`config.mk`:
```
export PLATFORM = asap7
export DESIGN_NAME = alu_op_scheduler
export DESIGN_NICKNAME = d
export VERILOG_FILES = /design/src/rtl/alu_sched_pkg.sv /design/src/rtl/alu_core.sv /design/src/rtl/alu_op_scheduler.sv
export SDC_FILE = /design/constraint.sdc
export NUM_CORES = 1
export LEC_CHECK = 0
export BUFFER_PORTS_ARGS = -buffer_cell BUFx4_ASAP7_75t_R
export CORE_ASPECT_RATIO = 2
export CORE_MARGIN = 1
export CORE_UTILIZATION = 50
export CORNER = BC
export DETAILED_ROUTE_END_ITERATION = 8
export GPL_TIMING_DRIVEN = 0
export PLACE_DENSITY = 0.77
export SYNTH_ARGS = -nofsm -noshare
export SYNTH_HDL_FRONTEND = slang
export SYNTH_SLANG_ARGS = --single-unit
```
`constraint.sdc`:
```
# times in ps, capacitances in fF
create_clock -name clock -period 250 [get_ports clock]
set_input_delay 0 -clock clock [delete_from_list [all_inputs] [get_ports clock]]
set_output_delay 0 -clock clock [all_outputs]
set_load 2 [all_outputs]
```
`src/rtl/alu_sched_pkg.sv`:
```
// Shared types and constants for the two-requester ALU operation scheduler.
package alu_sched_pkg;

    localparam int unsigned WIDTH = 4;
    localparam int unsigned OP_W  = 3;
    localparam int unsigned CNT_W = 2;

    localparam logic [OP_W-1:0] OP_ADD  = 3'b000;
    localparam logic [OP_W-1:0] OP_SUB  = 3'b001;
    localparam logic [OP_W-1:0] OP_AND  = 3'b010;
    localparam logic [OP_W-1:0] OP_OR   = 3'b011;
    localparam logic [OP_W-1:0] OP_XOR  = 3'b100;
    localparam logic [OP_W-1:0] OP_SHL  = 3'b101;
    localparam logic [OP_W-1:0] OP_SHR  = 3'b110;
    localparam logic [OP_W-1:0] OP_PASS = 3'b111;

    typedef enum logic [1:0] {
        ST_IDLE = 2'b00,
        ST_EXEC = 2'b01,
        ST_RESP = 2'b10
    } state_t;

    typedef struct packed {
        logic [OP_W-1:0]  op;
        logic [WIDTH-1:0] a;
        logic [WIDTH-1:0] b;
    } req_t;

    function automatic logic is_shift(input logic [OP_W-1:0] op);
        return (op == OP_SHL) || (op == OP_SHR);
    endfunction

endpackage

```
`src/rtl/alu_core.sv`:
```
// Combinational ALU: full result/carry for non-shift ops, one-bit step for shifts.
module alu_core
    import alu_sched_pkg::*;
(
    input  logic [OP_W-1:0]  i_op,
    input  logic [WIDTH-1:0] i_a,
    input  logic [WIDTH-1:0] i_b,
    output logic [WIDTH-1:0] o_result,
    output logic             o_carry,
    output logic [WIDTH-1:0] o_step,
    output logic             o_step_carry
);

    logic [WIDTH:0] w_sum;

    assign w_sum = (WIDTH+1)'(i_a) + (WIDTH+1)'(i_b);

    always_comb begin
        o_result = i_a;
        o_carry  = 1'b0;
        case (i_op)
            OP_ADD: begin
                o_result = w_sum[WIDTH-1:0];
                o_carry  = w_sum[WIDTH];
            end
            OP_SUB: begin
                o_result = i_a - i_b;
                o_carry  = (i_a >= i_b);
            end
            OP_AND:  o_result = i_a & i_b;
            OP_OR:   o_result = i_a | i_b;
            OP_XOR:  o_result = i_a ^ i_b;
            default: o_result = i_a;
        endcase
    end

    // Single shift step; the scheduler iterates it once per cycle.
    always_comb begin
        if (i_op == OP_SHR) begin
            o_step       = {1'b0, i_a[WIDTH-1:1]};
            o_step_carry = i_a[0];
        end else begin
            o_step       = {i_a[WIDTH-2:0], 1'b0};
            o_step_carry = i_a[WIDTH-1];
        end
    end

endmodule

```
`src/rtl/alu_op_scheduler.sv`:
```
// Round-robin arbiter and sequencer feeding a shared 4-bit ALU with a held response.
module alu_op_scheduler
    import alu_sched_pkg::*;
(
    input  logic             clock,
    input  logic             reset_n,
    input  logic [1:0]       req_valid,
    output logic [1:0]       req_ready,
    input  logic [OP_W-1:0]  req_op0,
    input  logic [OP_W-1:0]  req_op1,
    input  logic [WIDTH-1:0] req_a0,
    input  logic [WIDTH-1:0] req_a1,
    input  logic [WIDTH-1:0] req_b0,
    input  logic [WIDTH-1:0] req_b1,
    output logic             rsp_valid,
    input  logic             rsp_ready,
    output logic             rsp_id,
    output logic [WIDTH-1:0] rsp_result,
    output logic             rsp_carry,
    output logic             rsp_zero,
    output logic             busy
);

    state_t           r_state;
    state_t           w_next;
    logic             r_last_grant;
    logic [OP_W-1:0]  r_op;
    logic [WIDTH-1:0] r_work;
    logic [WIDTH-1:0] r_b;
    logic [CNT_W-1:0] r_cnt;
    logic             r_id;
    logic             r_shift_c;
    logic             r_rsp_valid;
    logic             r_rsp_id;
    logic [WIDTH-1:0] r_rsp_result;
    logic             r_rsp_carry;
    logic             r_rsp_zero;
    logic             r_busy;

    logic             w_grant;
    logic             w_xfer;
    logic             w_is_shift;
    req_t             w_req;
    logic [WIDTH-1:0] w_alu_result;
    logic             w_alu_carry;
    logic [WIDTH-1:0] w_step;
    logic             w_step_carry;
    logic [WIDTH-1:0] w_final;
    logic             w_final_c;

    // On a tie the requester not granted last wins.
    assign w_grant = (&req_valid) ? ~r_last_grant : req_valid[1];

    always_comb begin
        req_ready = 2'b00;
        if (reset_n && (r_state == ST_IDLE) && (|req_valid)) begin
            req_ready = w_grant ? 2'b10 : 2'b01;
        end
    end

    assign w_xfer     = |(req_valid & req_ready);
    assign w_req      = w_grant ? req_t'{req_op1, req_a1, req_b1}
                                : req_t'{req_op0, req_a0, req_b0};
    assign w_is_shift = is_shift(r_op);
    assign w_final    = w_is_shift ? r_work : w_alu_result;
    assign w_final_c  = w_is_shift ? r_shift_c : w_alu_carry;

    alu_core u_alu_core (
        .i_op         (r_op),
        .i_a          (r_work),
        .i_b          (r_b),
        .o_result     (w_alu_result),
        .o_carry      (w_alu_carry),
        .o_step       (w_step),
        .o_step_carry (w_step_carry)
    );

    always_ff @(posedge clock or negedge reset_n) begin
        if (!reset_n) r_state <= ST_IDLE;
        else          r_state <= w_next;
    end

    always_comb begin
        w_next = r_state;
        case (r_state)
            ST_IDLE: if (w_xfer) w_next = ST_EXEC;
            ST_EXEC: if (!w_is_shift || (r_cnt == '0)) w_next = ST_RESP;
            ST_RESP: if (rsp_ready) w_next = ST_IDLE;
            default: w_next = ST_IDLE;
        endcase
    end

    always_ff @(posedge clock or negedge reset_n) begin
        if (!reset_n) begin
            r_last_grant <= 1'b1;
            r_op         <= OP_ADD;
            r_work       <= '0;
            r_b          <= '0;
            r_cnt        <= '0;
            r_id         <= 1'b0;
            r_shift_c    <= 1'b0;
            r_rsp_valid  <= 1'b0;
            r_rsp_id     <= 1'b0;
            r_rsp_result <= '0;
            r_rsp_carry  <= 1'b0;
            r_rsp_zero   <= 1'b0;
            r_busy       <= 1'b0;
        end else begin
            r_busy      <= (w_next != ST_IDLE);
            r_rsp_valid <= (w_next == ST_RESP);
            case (r_state)
                ST_IDLE: begin
                    if (w_xfer) begin
                        r_op         <= w_req.op;
                        r_work       <= w_req.a;
                        r_b          <= w_req.b;
                        r_cnt        <= w_req.b[CNT_W-1:0];
                        r_id         <= w_grant;
                        r_last_grant <= w_grant;
                        r_shift_c    <= 1'b0;
                    end
                end
                ST_EXEC: begin
                    if (w_is_shift && (r_cnt != '0)) begin
                        r_work    <= w_step;
                        r_shift_c <= w_step_carry;
                        r_cnt     <= r_cnt - CNT_W'(1);
                    end else begin
                        r_rsp_result <= w_final;
                        r_rsp_carry  <= w_final_c;
                        r_rsp_zero   <= (w_final == '0);
                        r_rsp_id     <= r_id;
                    end
                end
                default: ;
            endcase
        end
    end

    assign rsp_valid  = r_rsp_valid;
    assign rsp_id     = r_rsp_id;
    assign rsp_result = r_rsp_result;
    assign rsp_carry  = r_rsp_carry;
    assign rsp_zero   = r_rsp_zero;
    assign busy       = r_busy;

endmodule

```
==> key figures, run 1 <==
Drt
  – 1st-pass router iterations: 4
  – Vias: 2231
  – Starting DRT DRC Count: 53
  – DR vias/cell: 5.949
  – M3 WL: 359 um
  – Top routing layer used: M5
  – Drt drc: 0
  – Routed len/inst: 1.613 um
  – M4 wire length: 52 um
  – Post-route antenna net violation count: 0
  – Final WL: 605 um
  – Wl on M2: 171 um

Timing
  – Endpoints failing setup: 2
  – Max-slew violation count: 0
  – Slew @ Worst Pin: 86.97 ps
  – Fmax: 3606 MHz
  – Setup_tns: -53.06 ps
  – Skew final: 3.252 ps
  – Final Hold Viols: 0
  – Final period util: 1.109
  – RSZ-0062 raised after global routing: true
  – Min Tclk post-route: 277.3 ps
  – Setup ws final: -27.28 ps
  – Normalized max-slew margin: 0.7282

Critical path
  – CP Data Required Time: 276 ps
  – WS Path Type: flop to flop
  – CP Launch Type: flop
  – Worst EP arrival: 303 ps
  – Critical path peak fanout: 4
  – CP Capture Type: flop

Cells and area
  – Final net count: 335
  – Final design utilization: 0.7202
  – Post-route insts no fill: 375
  – Antenna fix cells: 0
  – FF+latch area: 9.856 um^2
  – # fillers: 272
  – Most frequent cells in the layout: BUFx4 (37), BUFx2 (33), DFFASRHQNx1 (26), TIEHIx1 (26), INVx1 (25)
  – Area Growth Syn to Fin: 38.09%
  – Multi-input gate area: 14.49 um^2
  – Ratio of cells with drive above 1 in the final layout: 0.4817
  – Commonest non-fill, non-tap cell in the layout: BUFx4

Pwr
  – Total power: 1.369 mW
  – Worst VDD drop: 0.01350 V
  – Pwr Density: 37500 nW/um^2
  – Leakage: 19.23 nW

Placement
  – Gpl congestion: 0.5133
  – DP Worst Slack: -31.08 ps
  – Dpl hpwl: 455.9 um
  – DP Cell Count: 336
  – Port bufs: 37

Clock tree
  – CTS clock-pin slew for the worst setup and hold paths: 29 ps
  – Sink Count: 26
  – Worst-Skew Late Latency: 37 ps
  – Inserted Clock Buffers: 3
  – CTS H-tree lvls: 1
  – CTS tree: built
  – Root Buffer: BUFx2
  – CTS Buffer Depth: 2

Floorplanning
  – CORE AREA: 50.71 um^2
  – Die area: 87.73 um^2
  – Initial Utilization: 0.5216
  – Die Y: 12.28 um
  – Cell row count: 37
  – Die width: 7.142 um
  – I/O pins: 38

Synth
  – Sequential element share of the synthesized area: 0.3727
  – Netlist Area Pre-Place: 26.45 um^2
  – Share of the synthesized area in the top cell type: 0.3727
  – Flops & latches, synth: 26
  – Synth warn: 1
  – Syn Inst Count: 200
  – Leading area contributor after synthesis: DFFASRHQNx1
  – Netlist cell types: 33
  – Synth area leaders: DFFASRHQNx1 (37%), AO21x1 (7.6%), AND2x2 (6.9%)
  – Syn Area/Cell: 0.1322 um^2

Outcome
  – Failing checks: negative setup slack
  – Outcome: finished, violations left

Global route
  – Global Route Usage Sum: 0.08706
  – Gr ovfl total: 0
  – First-pass GRT wire length: 971 um
  – Largest net degree at the start of global routing: 27
  – Vias in the first global route: 2201

Flow run
  – Max cap viols: 0

Min path
  – Hold WC Path Type: input pin to asynchronous set/reset pin
[flip-flops by register name, summed over array words and instances (netlist names)]
signal,cells
r_b,4
r_work,4
rsp_result,4
r_op,3
r_cnt,2
busy,1
r_id,1
r_last_grant,1
r_shift_c,1
r_state,1
rsp_carry,1
rsp_id,1
rsp_valid,1
rsp_zero,1
[where the power goes]
part / total [mW] / internal, mW / leakage (nW) / switching [mW]
combinational: 0.970 / 0.526 / 16.1 / 0.443
sequential: 0.338 / 0.265 / 3.03 / 0.0722
clock: 0.0624 / 0.0165 / 0.130 / 0.0458
[path summary, 6_finish.rpt]
check                               from       endpoint  slack, ps  depth (start not counted)
max                               r_b[0]  rsp_result[3]        -27                         11
min                              reset_n  rsp_result[0]       0.06                          3
max reg2reg                       r_b[0]  rsp_result[3]        -27                         11
min reg2reg                rsp_result[0]  rsp_result[0]         40                          1
max in group asynchronous        reset_n   r_last_grant        208                          3
min in group clock             req_b1[1]       r_cnt[1]          3                          5
[metrics by stage]
step | hold WS [ps] | area [um^2]
CTS | 1.013 | 36.26
detailed placement | 10.07 | 33.48
global placement | 10.09 | 33.48
finish | 0.06028 | 36.52
global route | 0.9172 | 36.52
floorplan | -25.79 | 27.54
[logic make-up after synthesis]
logic type | Yosys count | synth area share
AOI/OAI and AO/OA | 69 | 0.2911
xor gates and xnor gates | 2 | 0.01213
adders and majority gates | 6 | 0.04355
buffers and inverters | 36 | 0.07773
DFF | 26 | 0.3727
other | 1 | 0.001654
and+or+nand+nor | 60 | 0.2012
[synth_stat cells]
master,number
AND3x1,5
OR3x1,8
OA21x2,13
BUFx2,4
OA211x2,8
NAND2x2,1
AND2x2,21
INVx1,25
INVx2,2
AND4x1,1
INVx5,1
MAJx2,1
NOR2x1,5
AOI21x1,4
AO21x1,23
AO21x2,2
FAx1,5
AO32x1,2
OR2x2,3
OAI21x1,4
XNOR2x2,1
BUFx3,1
AO221x1,4
DFFASRHQNx1,26
BUFx6f,2
XOR2x2,1
AO22x1,1
OAI22x1,1
AO222x2,6
AO33x2,1
INVx3,1
NAND2x1,16
TIEHIx1,1
[repair_timing]
item                                    in CTS  in global routing
hold buffers                                26                  0
gates cloned                                 0                  0
endpoints found under the hold margin       37                  0
pin swaps                                    4                  2
setup buffers                                7                  3
gates resized for setup                      0                  0
endpoints found under the setup margin       4                  4
[final cells by class]
cell class	instances	area share
plain buffers	7	0.01836
flip-flops and latches	26	0.2699
clock buffers	3	0.005988
inverters	29	0.03792
repair buffers	73	0.1808
multi-input cells	137	0.3968
well taps	74	0.05908
tie cells	26	0.03114
[worst max-delay path, stage by stage (launching register included)]
cell	delay [ps]
DFFASRHQNx1	55
NOR2x1	16
INVx1	12
FAx1	20
FAx1	20
INVx1	15
FAx1	31
OR2x2	19
AO33x2	27
OR3x1	22
NAND2x1	10
OA21x2	17
[routing by layer]
metal / global-route usage / vias to the layer above
M2: 0.1455 / 1217
M7: 0 / -
M5: 0.02936 / 0
M3: 0.2186 / 130
M4: 0.01973 / 27
M6: 0 / 0
M1: - / 857
No activity file was read; power rests on OpenSTA's default activity.
==> inputs of run 2 (changes only) <==
Settings changed: SETUP_SLACK_MARGIN from default to 2.0.
==> run 2 against run 1 <==
Wire length fell by 0.17%. Via count about the same. Die area did not move. Final area rose by 0.24%. Non-clock buffer count up 1. Register-to-register slack is essentially flat. Largest cell class unchanged. Cell count grew 0.27%. Hold slack got worse by 0.28 ps. Global-route usage unchanged. Clock-buffer cell count did not move. Core utilization rose by 0.17 points. The run ends with negative hold slack, negative setup slack unresolved. Largest power group unchanged. Clock skew down 0.12 ps.
==> key figures, run 2 (synthesized netlist as in run 1, its figures left out) <==
Pwr
  – Pwr Density: 37560 nW/um^2 (+0.18%)
  – Logic pwr share: 0.709 (about the same)
  – Leakage: 19.30 nW (+0.33%)
  – Worst VDD drop: 0.01351 V (about the same)
  – Total power: 1.375 mW (+0.42%)
  – Sw power: 0.5634 mW (+0.35%)
  – Sw frac: 0.4097 (about the same)
  – Internal power: 0.8118 mW (+0.47%)
  – Clk pwr share: 0.046 (about the same)
  – Reg power frac: 0.246 (about the same)

Flow run
  – Max cap viols: 0 (unchanged)

Critical path
  – Critical path peak fanout: 4 (unchanged)
  – Worst setup path end: rsp_result[3]
  – Worst-case reg-to-reg path depth: 11 (unchanged)
  – Reg2reg setup slack: -27 ps (about the same)
  – Worst R2R End: rsp_result[3]
  – Worst r2r src: r_b[0]
  – Critical path origin: r_b[0]
  – Worst EP arrival: 303 ps (about the same)
  – WS Path Type: flop to flop
  – CP Launch Type: flop
  – CP Capture Type: flop
  – CP Data Required Time: 276 ps (about the same)

Timing
  – Setup ws final: -27.27 ps (+0.009700 ps)
  – Min Tclk post-route: 277.3 ps (-0.009700 ps)
  – Worst Hold Slack: -0.2155 ps (-0.2758 ps)
  – Slew @ Worst Pin: 86.98 ps (+0.01404 ps)
  – Max-slew violation count: 0 (unchanged)
  – Endpoints failing setup: 2 (unchanged)
  – Final period util: 1.109 (about the same)
  – RSZ-0062 raised after global routing: true
  – Normalized max-slew margin: 0.7282 (about the same)
  – Final Hold Viols: 1 (+1)
  – Fmax: 3607 MHz (about the same)
  – Skew final: 3.131 ps (-0.1209 ps)

Cells and area
  – Antenna fix cells: 0 (unchanged)
  – # fillers: 274 (+0.74%)
  – Ratio of cells with drive above 1 in the final layout: 0.4834 (+0.001716)
  – FF+latch area: 9.856 um^2 (unchanged)
  – Final net count: 336 (+0.30%)
  – Multi-input gate area: 14.49 um^2 (unchanged)
  – Area Growth Syn to Fin: 38.42%
  – Most frequent cells in the layout: BUFx4 (37), BUFx2 (33), DFFASRHQNx1 (26), TIEHIx1 (26), INVx1 (25)
  – Commonest non-fill, non-tap cell in the layout: BUFx4

Placement
  – Dpl hpwl: 455.9 um (unchanged)
  – Gpl congestion: 0.5133 (unchanged)
  – Port bufs: 37 (unchanged)
  – DP Worst Slack: -31.08 ps (unchanged)

Floorplanning
  – Die width: 7.142 um (unchanged)
  – CORE AREA: 50.71 um^2 (unchanged)
  – Die area: 87.73 um^2 (unchanged)
  – Die Y: 12.28 um (unchanged)
  – Cell row count: 37 (unchanged)
  – Initial Utilization: 0.5216 (unchanged)
  – I/O pins: 38 (unchanged)

Drt
  – Final WL: 604 um (-0.17%)
  – Vias: 2229 (-0.090%)
  – M3 WL: 356 um (-0.84%)
  – Wl on M2: 174 um (+1.8%)
  – 1st-pass router iterations: 4 (unchanged)
  – DR vias/cell: 5.928 (-0.36%)
  – M4 wire length: 49 um (-5.8%)
  – Post-route antenna net violation count: 0 (unchanged)
  – Routed len/inst: 1.606 um (-0.43%)
  – Starting DRT DRC Count: 40 (-25%)
  – Drt drc: 0 (unchanged)

Global route
  – Global Route Usage Sum: 0.08706 (unchanged)
  – Gr ovfl total: 0 (unchanged)
  – Vias in the first global route: 2201 (unchanged)
  – First-pass GRT wire length: 971 um (unchanged)
  – Largest net degree at the start of global routing: 27 (unchanged)

Outcome
  – Outcome: finished, violations left
  – Failing checks: negative hold slack, negative setup slack

Clock tree
  – CTS clock-pin slew for the worst setup and hold paths: 30 ps (about the same)
  – Sink Count: 26 (unchanged)
  – Inserted Clock Buffers: 3 (unchanged)
  – CTS H-tree lvls: 1 (unchanged)
  – PostCTS Resize Cnt: 0 (unchanged)
  – CTS tree: built
  – CTS Buffer Depth: 2 (unchanged)
  – Worst-Skew Late Latency: 37 ps (about the same)
  – Root Buffer: BUFx2

Min path
  – Hold WC Path Type: input pin to asynchronous set/reset pin
[run 2: cell types whose count changed in the layout (fill, tap and decap cells not counted)]
cell / change
BUFx3: +1
[run 2: layer usage]
metal  vias up  part of all wire  GRT usage
M4          30             0.081    0.01973
M3         121              0.59     0.2186
M5           2             0.036    0.02936
M2        1216              0.29     0.1455
M7           -                 0          0
M1         860                 -          -
M6           0                 0          0
[run 2: repair_timing]
item                                    in CTS  in global routing
hold endpoints to repair                    37                  0
hold buffers                                26                  0
setup buffers                                7                  4
pin swaps                                    4                  2
endpoints found under the setup margin       4                  4
gates cloned                                 0                  0
[run 2: power groups by stage]
stage | Sequential (mW) | Combinational (mW) | Clock (mW)
global route | 0.342 | 1.01 | 0.0685
detailed placement | 0.357 | 0.878 | 0
global placement | 0.355 | 0.872 | 0
floorplan | 0.346 | 0.745 | 0
CTS | 0.339 | 0.950 | 0.0636
finish | 0.338 | 0.975 | 0.0626
[run 2: how the worst min path moves through the flow]
stage | start | end | slack [ps] | depth (start not counted)
5_1_grt | rsp_ready | rsp_valid | 0.9 | 5
6_report | reset_n | rsp_result[0] | -0.2 | 3
4_1_cts | reset_n | rsp_result[0] | 1 | 3
2_1_floorplan | reset_n | r_last_grant | -26 | 0
3_3_place_gp | reset_n | rsp_result[0] | 10 | 1
3_5_place_dp | reset_n | rsp_result[0] | 10 | 1
[run 2: area by class of cell]
type / count / area share
tie: 26 / 0.03106
timing repair buffer: 74 / 0.1828
sequential: 26 / 0.2692
buffer: 7 / 0.01832
tap: 74 / 0.05894
clock buffer: 3 / 0.005974
inverter: 29 / 0.03783
multi-input combinational: 137 / 0.3959
[run 2: stage by stage]
step	area [um^2]	std cells	hold slack (ps)	setup TNS, ps	utilization
5_1_grt	36.61	376	0.9172	-74.52	0.7220
4_1_cts	36.26	372	1.013	-55.01	0.7151
3_3_place_gp	33.48	336	10.09	-61.34	0.6602
6_report	36.61	376	-0.2155	-52.80	0.7220
3_5_place_dp	33.48	336	10.07	-66.39	0.6602
2_1_floorplan	27.54	225	-25.79	-37.31	-
[run 2: worst max-delay path: stages (launching register included)]
cell         delay, ps
DFFASRHQNx1         54
NOR2x1              16
INVx1               12
FAx1                20
FAx1                20
INVx1               15
FAx1                31
OR2x2               19
AO33x2              27
OR3x1               22
NAND2x1             10
OA21x2              17
